## src/rtl/pheap_pq_arbiter_if.sv

```systemverilog
// Device-side bus of one pheap_pq instance. The arbiter drives it as master,
// and the priority queue answers as slave.
interface pheap_pq_arbiter_if #(
    parameter int KVW = 16
);
    logic           enq;
    logic           deq;
    logic [KVW-1:0] kvi;
    logic [KVW-1:0] kvo;
    logic           full;
    logic           empty;
    logic           busy;

    modport master (output enq, deq, kvi, input kvo, full, empty, busy);
    modport slave  (input enq, deq, kvi, output kvo, full, empty, busy);
endinterface

```

## src/rtl/pheap_pq_arbiter.sv

```systemverilog
// Round-robin arbiter that shares one pheap_pq among NREQ requesters. It issues one
// gated operation at a time and returns the removed head to the requester that issued the dequeue.
module pheap_pq_arbiter #(
    parameter int             NREQ     = 4,
    parameter int             GAP      = 2,
    parameter int             KVW      = 16,
    parameter logic [KVW-1:0] KV_EMPTY = '1
) (
    input  logic                      clk,
    input  logic                      rst,
    input  logic [NREQ-1:0]           req_enq,
    input  logic [NREQ-1:0]           req_deq,
    input  logic [NREQ-1:0][KVW-1:0]  req_kvi,
    output logic [NREQ-1:0]           req_ack,
    output logic [NREQ-1:0]           rsp_valid,
    output logic [KVW-1:0]            rsp_kvo,
    output logic [15:0]               stall_cnt,
    pheap_pq_arbiter_if.master        pq
);
    localparam int RW = (NREQ > 1) ? $clog2(NREQ) : 1;
    localparam int CW = (GAP > 0) ? $clog2(GAP + 1) : 1;

    typedef enum logic [1:0] {IDLE, HOLD, WAIT} state_t;

    state_t          state, stateNext;
    logic [RW-1:0]   rr, rrNext;
    logic [CW-1:0]   holdCnt, holdCntNext;
    logic [NREQ-1:0] ackNext, validNext;
    logic [KVW-1:0]  rspKvoNext, pqKviNext;
    logic            pqEnqNext, pqDeqNext;
    logic [15:0]     stallNext;

    logic [NREQ-1:0] eligible;
    logic [NREQ-1:0] pending;
    logic            found;
    logic [RW-1:0]   winner;
    logic [RW-1:0]   cand;

    // Any request that removes the head (plain deq or replace) needs a non-empty queue.
    always_comb begin
        for (int i = 0; i < NREQ; i++) begin
            pending[i]  = req_enq[i] | req_deq[i];
            eligible[i] = req_deq[i] ? !pq.empty : (req_enq[i] & !pq.full);
        end
    end

    // First eligible requester at or after rr; ineligible ones are simply skipped.
    always_comb begin
        found  = 1'b0;
        winner = '0;
        cand   = '0;
        for (int k = 0; k < NREQ; k++) begin
            cand = RW'((int'(rr) + k) % NREQ);
            if (!found && eligible[cand]) begin
                found  = 1'b1;
                winner = cand;
            end
        end
    end

    always_comb begin
        stateNext   = state;
        rrNext      = rr;
        holdCntNext = holdCnt;
        ackNext     = '0;
        validNext   = '0;
        rspKvoNext  = KV_EMPTY;
        pqEnqNext   = 1'b0;
        pqDeqNext   = 1'b0;
        pqKviNext   = KV_EMPTY;
        stallNext   = stall_cnt;
        case (state)
            IDLE: begin
                if (!pq.busy && found) begin
                    pqEnqNext       = req_enq[winner];
                    pqDeqNext       = req_deq[winner];
                    pqKviNext       = req_kvi[winner];
                    ackNext[winner] = 1'b1;
                    if (req_deq[winner]) begin
                        validNext[winner] = 1'b1;
                        rspKvoNext        = pq.kvo;
                    end
                    rrNext      = RW'((int'(winner) + 1) % NREQ);
                    holdCntNext = CW'(GAP);
                    stateNext   = HOLD;
                end else if (|pending && stall_cnt != 16'hFFFF) begin
                    stallNext = stall_cnt + 16'd1;
                end
            end
            // Busy may rise a cycle after the issue, so it is not looked at until GAP has elapsed.
            HOLD: begin
                holdCntNext = holdCnt - CW'(1);
                if (holdCnt <= CW'(1)) begin
                    stateNext = WAIT;
                end
            end
            WAIT: begin
                if (!pq.busy) begin
                    stateNext = IDLE;
                end
            end
            default: stateNext = IDLE;
        endcase
    end

    always_ff @(posedge clk) begin
        if (rst) begin
            state     <= IDLE;
            rr        <= '0;
            holdCnt   <= '0;
            req_ack   <= '0;
            rsp_valid <= '0;
            rsp_kvo   <= KV_EMPTY;
            pq.enq    <= 1'b0;
            pq.deq    <= 1'b0;
            pq.kvi    <= KV_EMPTY;
            stall_cnt <= '0;
        end else begin
            state     <= stateNext;
            rr        <= rrNext;
            holdCnt   <= holdCntNext;
            req_ack   <= ackNext;
            rsp_valid <= validNext;
            rsp_kvo   <= rspKvoNext;
            pq.enq    <= pqEnqNext;
            pq.deq    <= pqDeqNext;
            pq.kvi    <= pqKviNext;
            stall_cnt <= stallNext;
        end
    end
endmodule

```

## src/flat_wrapper.sv

```systemverilog
// flat-port wrapper written by rule: the top's interface ports become plain ports
module pheap_pq_arbiter_flat 
#(
    parameter int             NREQ     = 4,
    parameter int             GAP      = 2,
    parameter int             KVW      = 16,
    parameter logic [KVW-1:0] KV_EMPTY = '1
)
  (clk, rst, req_enq, req_deq, req_kvi, req_ack, rsp_valid, rsp_kvo, stall_cnt, pq_enq, pq_deq, pq_kvi, pq_kvo, pq_full, pq_empty, pq_busy);
  pheap_pq_arbiter_if #(.KVW(KVW)) pq_i ();
  input  logic clk;
  input  logic rst;
  input  logic [NREQ-1:0] req_enq;
  input  logic [NREQ-1:0] req_deq;
  input  logic [NREQ-1:0][KVW-1:0] req_kvi;
  output logic [NREQ-1:0] req_ack;
  output logic [NREQ-1:0] rsp_valid;
  output logic [KVW-1:0] rsp_kvo;
  output logic [15:0] stall_cnt;
  output wire logic [$bits(pq_i.enq)-1:0] pq_enq;
  output wire logic [$bits(pq_i.deq)-1:0] pq_deq;
  output wire logic [$bits(pq_i.kvi)-1:0] pq_kvi;
  input wire logic [$bits(pq_i.kvo)-1:0] pq_kvo;
  input wire logic [$bits(pq_i.full)-1:0] pq_full;
  input wire logic [$bits(pq_i.empty)-1:0] pq_empty;
  input wire logic [$bits(pq_i.busy)-1:0] pq_busy;
  assign pq_enq = pq_i.enq;
  assign pq_deq = pq_i.deq;
  assign pq_kvi = pq_i.kvi;
  assign pq_i.kvo = pq_kvo;
  assign pq_i.full = pq_full;
  assign pq_i.empty = pq_empty;
  assign pq_i.busy = pq_busy;
  pheap_pq_arbiter #(.NREQ(NREQ), .GAP(GAP), .KVW(KVW), .KV_EMPTY(KV_EMPTY)) u_core (.clk(clk), .rst(rst), .req_enq(req_enq), .req_deq(req_deq), .req_kvi(req_kvi), .req_ack(req_ack), .rsp_valid(rsp_valid), .rsp_kvo(rsp_kvo), .stall_cnt(stall_cnt), .pq(pq_i));
endmodule
```

## config.mk

```make
export PLATFORM = ihp-sg13g2
export DESIGN_NAME = pheap_pq_arbiter_flat
export DESIGN_NICKNAME = d
export VERILOG_FILES = /design/src/rtl/pheap_pq_arbiter_if.sv /design/src/rtl/pheap_pq_arbiter.sv /design/src/flat_wrapper.sv
export SDC_FILE = /design/constraint.sdc
export NUM_CORES = 1
export LEC_CHECK = 0
export BUFFER_PORTS_ARGS = -buffer_cell sg13g2_buf_4
export CAP_MARGIN = 20
export CELL_PAD_IN_SITES_DETAIL_PLACEMENT = 0
export CELL_PAD_IN_SITES_GLOBAL_PLACEMENT = 1
export CORE_ASPECT_RATIO = 1.25
export CORE_UTILIZATION = 39
export CTS_BUF_LIST = sg13g2_buf_2
export DETAILED_ROUTE_END_ITERATION = 8
export PLACE_DENSITY_LB_ADDON = 0.12
export SLEW_MARGIN = 30
export SYNTH_ARGS = -nofsm -noshare
export SYNTH_HDL_FRONTEND = slang
export SYNTH_SLANG_ARGS = --single-unit
```

## constraint.sdc

```tcl
create_clock -name clk -period 1.45 [get_ports clk]
set_clock_uncertainty 0.15 [all_clocks]
set_input_delay 0 -clock clk [delete_from_list [all_inputs] [get_ports clk]]
set_output_delay 0 -clock clk [all_outputs]
set_load 0.01 [all_outputs]
```

==> results of run 1 <==
## cells in the final DEF, fill, tap and decap left out, drive strengths merged
cell type | netlist | final
tiehi | 1 | 64
a221oi | 6 | 6
dfrbpq | 64 | 64
a22oi | 38 | 38
xnor2 | 2 | 2
and3 | 1 | 1
nand4 | 20 | 20
nand3 | 13 | 13
a21oi | 30 | 30
or4 | 3 | 3
and4 | 2 | 2
a21o | 2 | 2
or3 | 9 | 9
or2 | 3 | 3
nor2 | 38 | 38
dlygate4sd3 | 0 | 91
nand2 | 18 | 18
mux2 | 5 | 5
o21ai | 39 | 39
inv | 21 | 21
nor4 | 6 | 6
nor2b | 7 | 7
nand2b | 8 | 8
nand3b | 1 | 1
and2 | 3 | 3
buf | 21 | 229
nor3 | 8 | 8
## where the power goes
part,switching [mW],internal [mW]
clock,0.388,0.227
combinational,0.402,0.490
sequential,0.0237,2.37
total,0.814,3.09
## worst max path at each step
stage	start	to	slack (ns)	cells after the start
after floorplan	u_core.stall_cnt[1]$_SDFFE_PP0P_	u_core.stall_cnt[13]$_SDFFE_PP0P_	0.09	7
after global placement	u_core.rr[0]$_SDFFE_PP0P_	u_core.rsp_valid[2]$_SDFF_PP0_	0.02	8
after detailed placement	u_core.rr[0]$_SDFFE_PP0P_	u_core.pq.kvi[8]$_SDFF_PP1_	-0.05	8
after CTS	u_core.state[0]$_SDFFE_PP0P_	u_core.rsp_kvo[8]$_SDFF_PP1_	0.004	7
after global routing	u_core.rr[0]$_SDFFE_PP0P_	u_core.pq.kvi[9]$_SDFF_PP1_	-0.04	7
final	u_core.rr[0]$_SDFFE_PP0P_	u_core.pq.kvi[9]$_SDFF_PP1_	0.02	9
## metal layers
layer | share of wire, % | wire [um] | vias to the layer above | GRT usage (%)
Metal1 | - | - | 2062 | -
Metal2 | 57 | 11000 | 1818 | 28.8
Metal3 | 37 | 7210 | 151 | 13.0
Metal4 | 6.3 | 1220 | 3 | 0.943
Metal5 | 0.15 | 30 | - | 0
## layout make-up
class	instances	share of cell area [%]
timing repair buffer	303	39.2
sequential	64	29.1
multi-input combinational	262	24.9
tie	64	4.30
clock buffer	17	1.43
inverter	21	1.09
## logic make-up after synthesis
| kind of cell | synth area share [%] |
|---|---|
| flops | 50.4 |
| compound gates | 19.0 |
| xor+xnor | 0.466 |
| buf+inv | 6.94 |
| other cells | 0.117 |
| mux | 1.46 |
| simple gates | 21.7 |
## worst max-delay path: stages, from the launching register on
cell and delay (ns):
dfrbpq_2 0.20, buf_2 0.09, nor2_1 0.07, a221oi_1 0.09
a21oi_1 0.12, o21ai_1 0.10, buf_2 0.11, buf_8 0.09
a22oi_1 0.11, nand4_1 0.16
## flip-flops by register name (all words and copies together), names as in the netlist
signal,count
u_core.holdCnt,2
u_core.state,2
u_core.req_ack,4
u_core.rsp_valid,4
u_core.pq.enq,1
u_core.pq.deq,1
u_core.rr,2
u_core.stall_cnt,16
u_core.rsp_kvo,16
u_core.pq.kvi,16
## repair_timing
item / 4_1_cts / 5_1_grt
setup endpoints to repair: 21 / 45
hold endpoints to repair: 60 / 0
gates cloned: 0 / 0
hold buffers: 91 / 0
setup buffers: 3 / 9
resized for setup: 1 / 25
pin swaps: 2 / 16
==> impl_metrics.json, run 1 <==
{
  "postRouteAntennaNets": 0,
  "tightest_slew_ns": 0.226,
  "track_usage_pct": 10.2,
  "critPathLaunchType": "flip-flop",
  "antenna_found_initial": 0,
  "min_to": "u_core.pq.enq$_SDFF_PP0_",
  "yosysSeqAreaShare_pct": 50.4,
  "holdCritStartpoint": "req_deq[3]",
  "grt_pass1_vias": 4007,
  "multiInputGateArea_sq_um": 2690,
  "post_drt_wl_per_cell_um": 26.7,
  "finalWirelength_mm": 19.5,
  "clock-sinks": 64,
  "status": "complete, but fails checks",
  "gp_congestion": 0.523,
  "setup_slack_ns": 0.0188,
  "ys_ff_latch": 64,
  "placedCellCount": 611,
  "netlist_top_cells_area": "dfrbpq_1 (50%), a22oi_1 (6.6%), o21ai_1 (5.7%)",
  "synth_top_area_share_pct": 50.4,
  "critPathKind": "flip-flop to flip-flop",
  "core-area_sq_um": 15300,
  "layout-drive-gt1-share_pct": 30.6,
  "syn2layout_area_growth_pct": 73.4,
  "avgSynthCellArea_sq_um": 16.9,
  "ctsLongestPathBuffers": 2,
  "synth.most_common_cell": "dfrbpq_1",
  "setup_tns_ns": 0,
  "drc": 0,
  "dr.pass1.iters": 4,
  "vias": 4034,
  "period_share_pct": 98.7,
  "endpoint_kind": "flip-flop",
  "die_y_um": 176,
  "hp-class": "input pin to flip-flop",
  "cts_tree": "built",
  "timing.rr.end": "u_core.pq.kvi[9]$_SDFF_PP1_",
  "power.total_mw": 3.90,
  "synth_top_cell_by_area": "dfrbpq_1",
  "io_buffers": 150,
  "syn-cell-area_sq_um": 6230,
  "drv_fanout": 1,
  "final_util_pct": 70.6,
  "nFillCells": 694,
  "hold-worst-slack_ns": 0.0303,
  "syn_inst": 369,
  "start_util_pct": 40.7,
  "grt_pass1_wl_mm": 29.1,
  "dp_hpwl_mm": 13.5,
  "hold_depth": 6,
  "vias_per_cell": 5.52,
  "maxCapViolCount": 0,
  "p_leak_nw": 383,
  "die_w_um": 148,
  "drt-initial-drc-count": 294,
  "grt_overflow": 0,
  "cts-root-buf": "buf_2",
  "hold_viol_final": 0,
  "cp_max_fo": 8,
  "rrSetupSlack_ns": 0.02,
  "rsz0062_at_grt": "yes",
  "power.density_nw_per_um2": 362,
  "grt_max_degree": 17,
  "worst-r2r-cell-count": 9,
  "synth-warning-count": 1,
  "violations": "max-fanout violations",
  "worstPathArrival_ns": 1.46,
  "synth_common_cells": "dfrbpq_1 (64), o21ai_1 (39), a22oi_1 (38)",
  "slew_headroom_pct": 91.0,
  "diodes": 0,
  "dp_slack_ns": -0.0520,
  "rows": 36,
  "finalSetupViolCount": 0,
  "cts_buffers": 17,
  "slew_violations": 0,
  "fmax_ghz": 0.699,
  "cts_max_level": 4,
  "finalCriticalPeriod_ns": 1.43,
  "vdd_drop_max_mv": 3.95,
  "taps": 0,
  "cts.clk_slew.worst_paths_ns": 0.06,
  "r2r-start": "u_core.rr[0]$_SDFFE_PP0P_",
  "io_pins": 151,
  "fin_nets": 826,
  "finalNonFillerCells": 731,
  "design_area_sq_um": 10800,
  "critPathRequiredTime_ns": 1.48,
  "clk_latency_ns": 0.32,
  "ys.flop_type": "dfrbpq_1",
  "die_area_sq_um": 26100,
  "final-seq-area_sq_um": 3140,
  "synth_cell_types": 39,
  "place_area_sq_um": 8950
}
Note: power is estimated with default switching activity, not from simulation.
==> run 2: changes to the inputs <==
==> constraint.sdc (replaced) <==
create_clock -name clk -period 1.41 [get_ports clk]
set_clock_uncertainty 0.15 [all_clocks]
set_input_delay 0 -clock clk [delete_from_list [all_inputs] [get_ports clk]]
set_output_delay 0 -clock clk [all_outputs]
set_load 0.01 [all_outputs]
==> run 2 against run 1 <==
The flow finishes with violations (max-fanout violations, negative setup slack). Cell count grew 4.7%. Utilization is 2.3 points higher. Global-route usage is 0.19 points higher. Sequential share of layout area fell by 0.89 points. Wire length is 3.2% higher. Critical endpoint is now u_core.pq.kvi[11]$_SDFF_PP1_. Largest cell class unchanged.
==> impl_metrics.json, run 2 (same netlist as run 1, synthesis figures left out) <==
{
  "core-area_sq_um": 15300,
  "die_y_um": 176,
  "syn2layout_area_growth_pct": 79.1,
  "p_leak_nw": 366,
  "die_w_um": 148,
  "swShare_pct": 21.0,
  "clockPowerShare_pct": 15.5,
  "endpoint_kind": "flip-flop",
  "cp_max_fo": 8,
  "setup_tns_ns": -0.163,
  "cts_tree": "built",
  "grt_pass1_wl_mm": 29.8,
  "layout_commonest_cell": "buf_4",
  "violations": "max-fanout violations, negative setup slack",
  "critPathRequiredTime_ns": 1.41,
  "layout-drive-gt1-share_pct": 30.3,
  "reg_top3": "u_core.pq.kvi x16, u_core.rsp_kvo x16, u_core.stall_cnt x16",
  "tightest_slew_ns": 0.311,
  "diodes": 0,
  "clock-sinks": 64,
  "period_share_pct": 106,
  "power.density_nw_per_um2": 365,
  "cts-root-buf": "buf_2",
  "clk_latency_ns": 0.32,
  "cts.clk_slew.worst_paths_ns": 0.05,
  "vias": 4191,
  "die_area_sq_um": 26100,
  "status": "complete, but fails checks",
  "hp-class": "input pin to flip-flop",
  "track_usage_pct": 10.4,
  "final_cell_mix": "buf_4 (159), dlygate4sd3_1 (93), buf_1 (73)",
  "critPathKind": "input pin to flip-flop",
  "cts_buffers": 17,
  "finalCriticalPeriod_ns": 1.50,
  "post_drt_wl_per_cell_um": 26.3,
  "dr.pass1.iters": 4,
  "internal-power_mw": 3.22,
  "switchingPower_mw": 0.854,
  "cts_max_level": 4,
  "vias_per_cell": 5.48,
  "grt_pass1_vias": 4096,
  "taps": 0,
  "io_buffers": 150,
  "start_util_pct": 40.7,
  "drt-initial-drc-count": 234,
  "dp_slack_ns": -0.0455,
  "ctsLongestPathBuffers": 2,
  "finalWirelength_mm": 20.1,
  "vdd_drop_max_mv": 5.74,
  "fin_nets": 860,
  "grt_overflow": 0,
  "rows": 36,
  "placedCellCount": 623,
  "power.total_mw": 4.07,
  "comb_power_share_pct": 23.9,
  "maxCapViolCount": 0,
  "drc": 0,
  "dp_hpwl_mm": 13.6,
  "worstPathArrival_ns": 1.50,
  "critPathLaunchType": "input pin",
  "rsz0062_at_grt": "yes",
  "gp_congestion": 0.527,
  "drv_fanout": 1,
  "fmax_ghz": 0.666,
  "final_util_pct": 72.9,
  "hold_viol_final": 0,
  "finalSetupViolCount": 5,
  "antenna_found_initial": 0,
  "setup_slack_ns": -0.0906,
  "postRouteAntennaNets": 0,
  "grt_max_degree": 17,
  "pwr-share-seq_pct": 60.6,
  "slew_headroom_pct": 87.6,
  "io_pins": 151,
  "finalNonFillerCells": 765,
  "slew_violations": 0
}
run 2: cell count changes in the layout (fill, tap and decap cells not counted), moves of 3 or more:
cell,delta
buf_1,+32
buf_2,-6
nor2_1,-4
nor2_2,+4
buf_4,+3
buf_8,+3
run 2: worst max-delay path, stage by stage:
cell and delay [ns]:
dlygate4sd3_1 0.36, buf_4 0.12, inv_2 0.06, a22oi_1 0.21
buf_1 0.13, a21oi_1 0.04, and3_2 0.14, buf_4 0.11
a22oi_1 0.11, nand4_1 0.21
run 2: routing by layer:
layer,track usage (%),vias to the layer above,routed length [um]
Metal1,-,2130,-
Metal3,13.7,168,7380
Metal2,29.1,1885,11600
Metal5,0,-,60
Metal4,0.541,8,1110
run 2: path summary, 6_finish.rpt:
kind                                                         from                                end  slack (ns)  depth (start not counted)
worst max-delay path                                      pq_full       u_core.pq.kvi[11]$_SDFF_PP1_       -0.09                         10
worst max register to register          u_core.rr[0]$_SDFFE_PP0P_       u_core.pq.kvi[11]$_SDFF_PP1_       -0.01                          8
worst min-delay path                                     pq_empty       u_core.rsp_kvo[5]$_SDFF_PP1_        0.07                          7
worst min register to register  u_core.stall_cnt[14]$_SDFFE_PP0P_  u_core.stall_cnt[14]$_SDFFE_PP0P_        0.18                          2
run 2: power groups by stage:
stage	clock [mW]	sequential (mW)	combinational [mW]
after global placement	0	2.50	0.689
after detailed placement	0	2.50	0.701
after global routing	0.722	2.47	1.05
final	0.629	2.47	0.974
after CTS	0.651	2.46	0.883
after floorplan	0	2.51	0.351
run 2: layout make-up:
| class | instances | area, sq um |
|---|---|---|
| Clock buffer | 17 | 154 |
| Fill cell | 675 | 4140 |
| Inverter | 21 | 120 |
| Multi-Input combinational cell | 262 | 2710 |
| Sequential cell | 64 | 3150 |
| Tie cell | 64 | 464 |
| Timing Repair Buffer | 337 | 4550 |
run 2: timing repair:
action | 4_1_cts | 5_1_grt
pin swaps | 3 | 31
endpoints found under the hold margin | 53 | 0
resized for setup | 4 | 34
setup buffers | 8 | 27
hold buffers | 93 | 0
endpoints found under the setup margin | 32 | 51
run 2: through the flow:
| stage | cell area, sq um | hold slack, ns |
|---|---|---|
| 2_1_floorplan | 6680 | -0.0390 |
| 6_report | 11100 | 0.0679 |
| 3_3_place_gp | 9080 | 0.0353 |
| 3_5_place_dp | 9080 | 0.0375 |
| 5_1_grt | 11100 | 0.0447 |
| 4_1_cts | 10800 | 0.0167 |
==> run 3: changes to the inputs <==
--- a/config.mk
+++ b/config.mk
@@ -10,9 +10,10 @@
 export CELL_PAD_IN_SITES_DETAIL_PLACEMENT = 0
 export CELL_PAD_IN_SITES_GLOBAL_PLACEMENT = 1
 export CORE_ASPECT_RATIO = 1.25
-export CORE_UTILIZATION = 39
+export CORE_UTILIZATION = 42
 export CTS_BUF_LIST = sg13g2_buf_2
 export DETAILED_ROUTE_END_ITERATION = 8
+export GPL_TIMING_DRIVEN = 0
 export PLACE_DENSITY_LB_ADDON = 0.12
 export SLEW_MARGIN = 30
 export SYNTH_ARGS = -nofsm -noshare
==> constraint.sdc (replaced) <==
create_clock -name clk -period 1.8 [get_ports clk]
set_clock_uncertainty 0.15 [all_clocks]
set_input_delay 0 -clock clk [delete_from_list [all_inputs] [get_ports clk]]
set_output_delay 0 -clock clk [all_outputs]
set_load 0.01 [all_outputs]
==> run 3 against run 2 <==
The run ends with max-fanout violations unresolved. Non-clock buffer count fell by 57. Combinational power down 25%. Sequential power is 21% lower. Design area shrank 4.6%. Cell count down 7.5%. Utilization up 1.2 points. Highest routed layer unchanged. Via count down 3.5%.
==> impl_metrics.json, run 3 (same netlist as run 1, synthesis figures left out) <==
{
  "layout_commonest_cell": "buf_4",
  "dr.pass1.iters": 5,
  "drv_fanout": 1,
  "critPathKind": "input pin to flip-flop",
  "grt_pass1_vias": 4066,
  "switchingPower_mw": 0.657,
  "finalCriticalPeriod_ns": 1.75,
  "vias": 4046,
  "final_cell_mix": "buf_4 (156), dlygate4sd3_1 (88), tiehi (64)",
  "cts.clk_slew.worst_paths_ns": 0.06,
  "worstPathArrival_ns": 1.80,
  "vdd_drop_max_mv": 3.42,
  "endpoint_kind": "flip-flop",
  "reg_top3": "u_core.pq.kvi x16, u_core.rsp_kvo x16, u_core.stall_cnt x16",
  "design_area_sq_um": 10600,
  "diodes": 0,
  "core-area_sq_um": 14400,
  "pwr-share-seq_pct": 61.3,
  "die_w_um": 144,
  "dr_wl_metal3_mm": 6.53,
  "cts_max_level": 4,
  "grt_overflow": 0,
  "wl_metal2_mm": 11.0,
  "clock-sinks": 64,
  "maxCapViolCount": 0,
  "cts_buffers": 17,
  "nFillCells": 596,
  "period_share_pct": 97.5,
  "io_buffers": 149,
  "fin_nets": 803,
  "grt_pass1_wl_mm": 28.6,
  "taps": 0,
  "p_leak_nw": 341,
  "slew_violations": 0,
  "finalWirelength_mm": 19.2,
  "drc": 0,
  "finalNonFillerCells": 708,
  "layout-drive-gt1-share_pct": 30.8,
  "hp-class": "input pin to flip-flop",
  "critPathLaunchType": "input pin",
  "dr_wl_metal4_mm": 1.64,
  "ctsLongestPathBuffers": 2,
  "dp_hpwl_mm": 13.5,
  "clk_latency_ns": 0.32,
  "postRouteAntennaNets": 0,
  "antenna_found_initial": 0,
  "internal-power_mw": 2.50,
  "post_drt_wl_per_cell_um": 27.1,
  "tightest_slew_ns": 0.314,
  "drt-initial-drc-count": 272,
  "fmax_ghz": 0.570,
  "gp_congestion": 0.494,
  "power.density_nw_per_um2": 297,
  "track_usage_pct": 10.7,
  "rows": 35,
  "vias_per_cell": 5.71,
  "syn2layout_area_growth_pct": 70.9,
  "clockPowerShare_pct": 15.6,
  "die_y_um": 171,
  "hold_viol_final": 0,
  "cp_max_fo": 8,
  "status": "complete, but fails checks",
  "top_layer": "Metal5",
  "finalSetupViolCount": 0,
  "critPathRequiredTime_ns": 1.84,
  "place_area_sq_um": 8970,
  "setup_tns_ns": 0,
  "violations": "max-fanout violations",
  "start_util_pct": 43.4,
  "io_pins": 151,
  "die_area_sq_um": 24600,
  "comb_power_share_pct": 23.1,
  "swShare_pct": 20.8,
  "slew_headroom_pct": 87.5,
  "cts_tree": "built",
  "grt_max_degree": 17,
  "placedCellCount": 598,
  "cts-root-buf": "buf_2"
}
## run 3: cell types whose count changed in the layout (fill, tap and decap cells not counted), sizes merged
cell,change
buf,-52
dlygate4sd3,-5
## run 3: final cells by class
| cell class | count | area (sq um) | area share, % |
|---|---|---|---|
| flip-flops and latches | 64 | 3140 | 29.5 |
| repair buffers | 259 | 3780 | 35.5 |
| plain buffers | 21 | 314 | 2.95 |
| clock buffers | 17 | 154 | 1.45 |
| multi-input cells | 262 | 2670 | 25.1 |
| inverters | 21 | 118 | 1.11 |
| tie cells | 64 | 464 | 4.37 |
## run 3: through the flow
stage	power, mW	setup WS (ns)	util [%]	hold WS [ns]
2_1_floorplan	2.24	0.442	-	-0.0390
3_3_place_gp	2.49	0.270	61.6	0.0355
3_5_place_dp	2.52	-0.00663	62.5	0.0374
4_1_cts	3.15	0.0310	73.6	0.00320
5_1_grt	3.29	-0.00596	74.1	0.0368
6_report	3.16	0.0453	74.1	0.0252
## run 3: critical path, cell delays in order
cell and delay (ns):
dlygate4sd3_1 0.36, buf_4 0.11, nor2b_2 0.14, a21o_2 0.14, buf_8 0.08, a21oi_1 0.06, and3_1 0.11, buf_4 0.08
buf_2 0.13, a22oi_1 0.10, dlygate4sd3_1 0.39, nand4_1 0.10
## run 3: layer usage
metal	global-route usage [%]	vias to the layer above
Metal5	0	-
Metal4	1.50	2
Metal3	12.8	193
Metal2	30.5	1839
Metal1	-	2012
## run 3: worst paths after layout
path / from / end / slack, ns / depth (start not counted)
hold reg to reg: u_core.stall_cnt[14]$_SDFFE_PP0P_ / u_core.stall_cnt[14]$_SDFFE_PP0P_ / 0.18 / 2
setup / recovery: req_enq[2] / u_core.pq.kvi[10]$_SDFF_PP1_ / 0.05 / 12
setup reg to reg: u_core.rr[0]$_SDFFE_PP0P_ / u_core.pq.kvi[11]$_SDFF_PP1_ / 0.08 / 9
hold / removal: pq_full / u_core.rr[1]$_SDFFE_PP0P_ / 0.03 / 6
## run 3: power groups by stage
stage / clock, mW / combinational, mW / sequential (mW)
after floorplan: 0 / 0.275 / 1.97
after global placement: 0 / 0.530 / 1.96
after detailed placement: 0 / 0.556 / 1.96
after CTS: 0.515 / 0.698 / 1.93
after global routing: 0.571 / 0.785 / 1.94
final: 0.494 / 0.729 / 1.94
## run 3: timing repair
item / 4_1_cts / 5_1_grt
pin swaps: 0 / 5
hold endpoints to repair: 57 / 0
setup buffers: 0 / 5
setup endpoints to repair: 3 / 33
gates resized for setup: 2 / 12
hold buffers: 88 / 0
gates cloned: 0 / 0
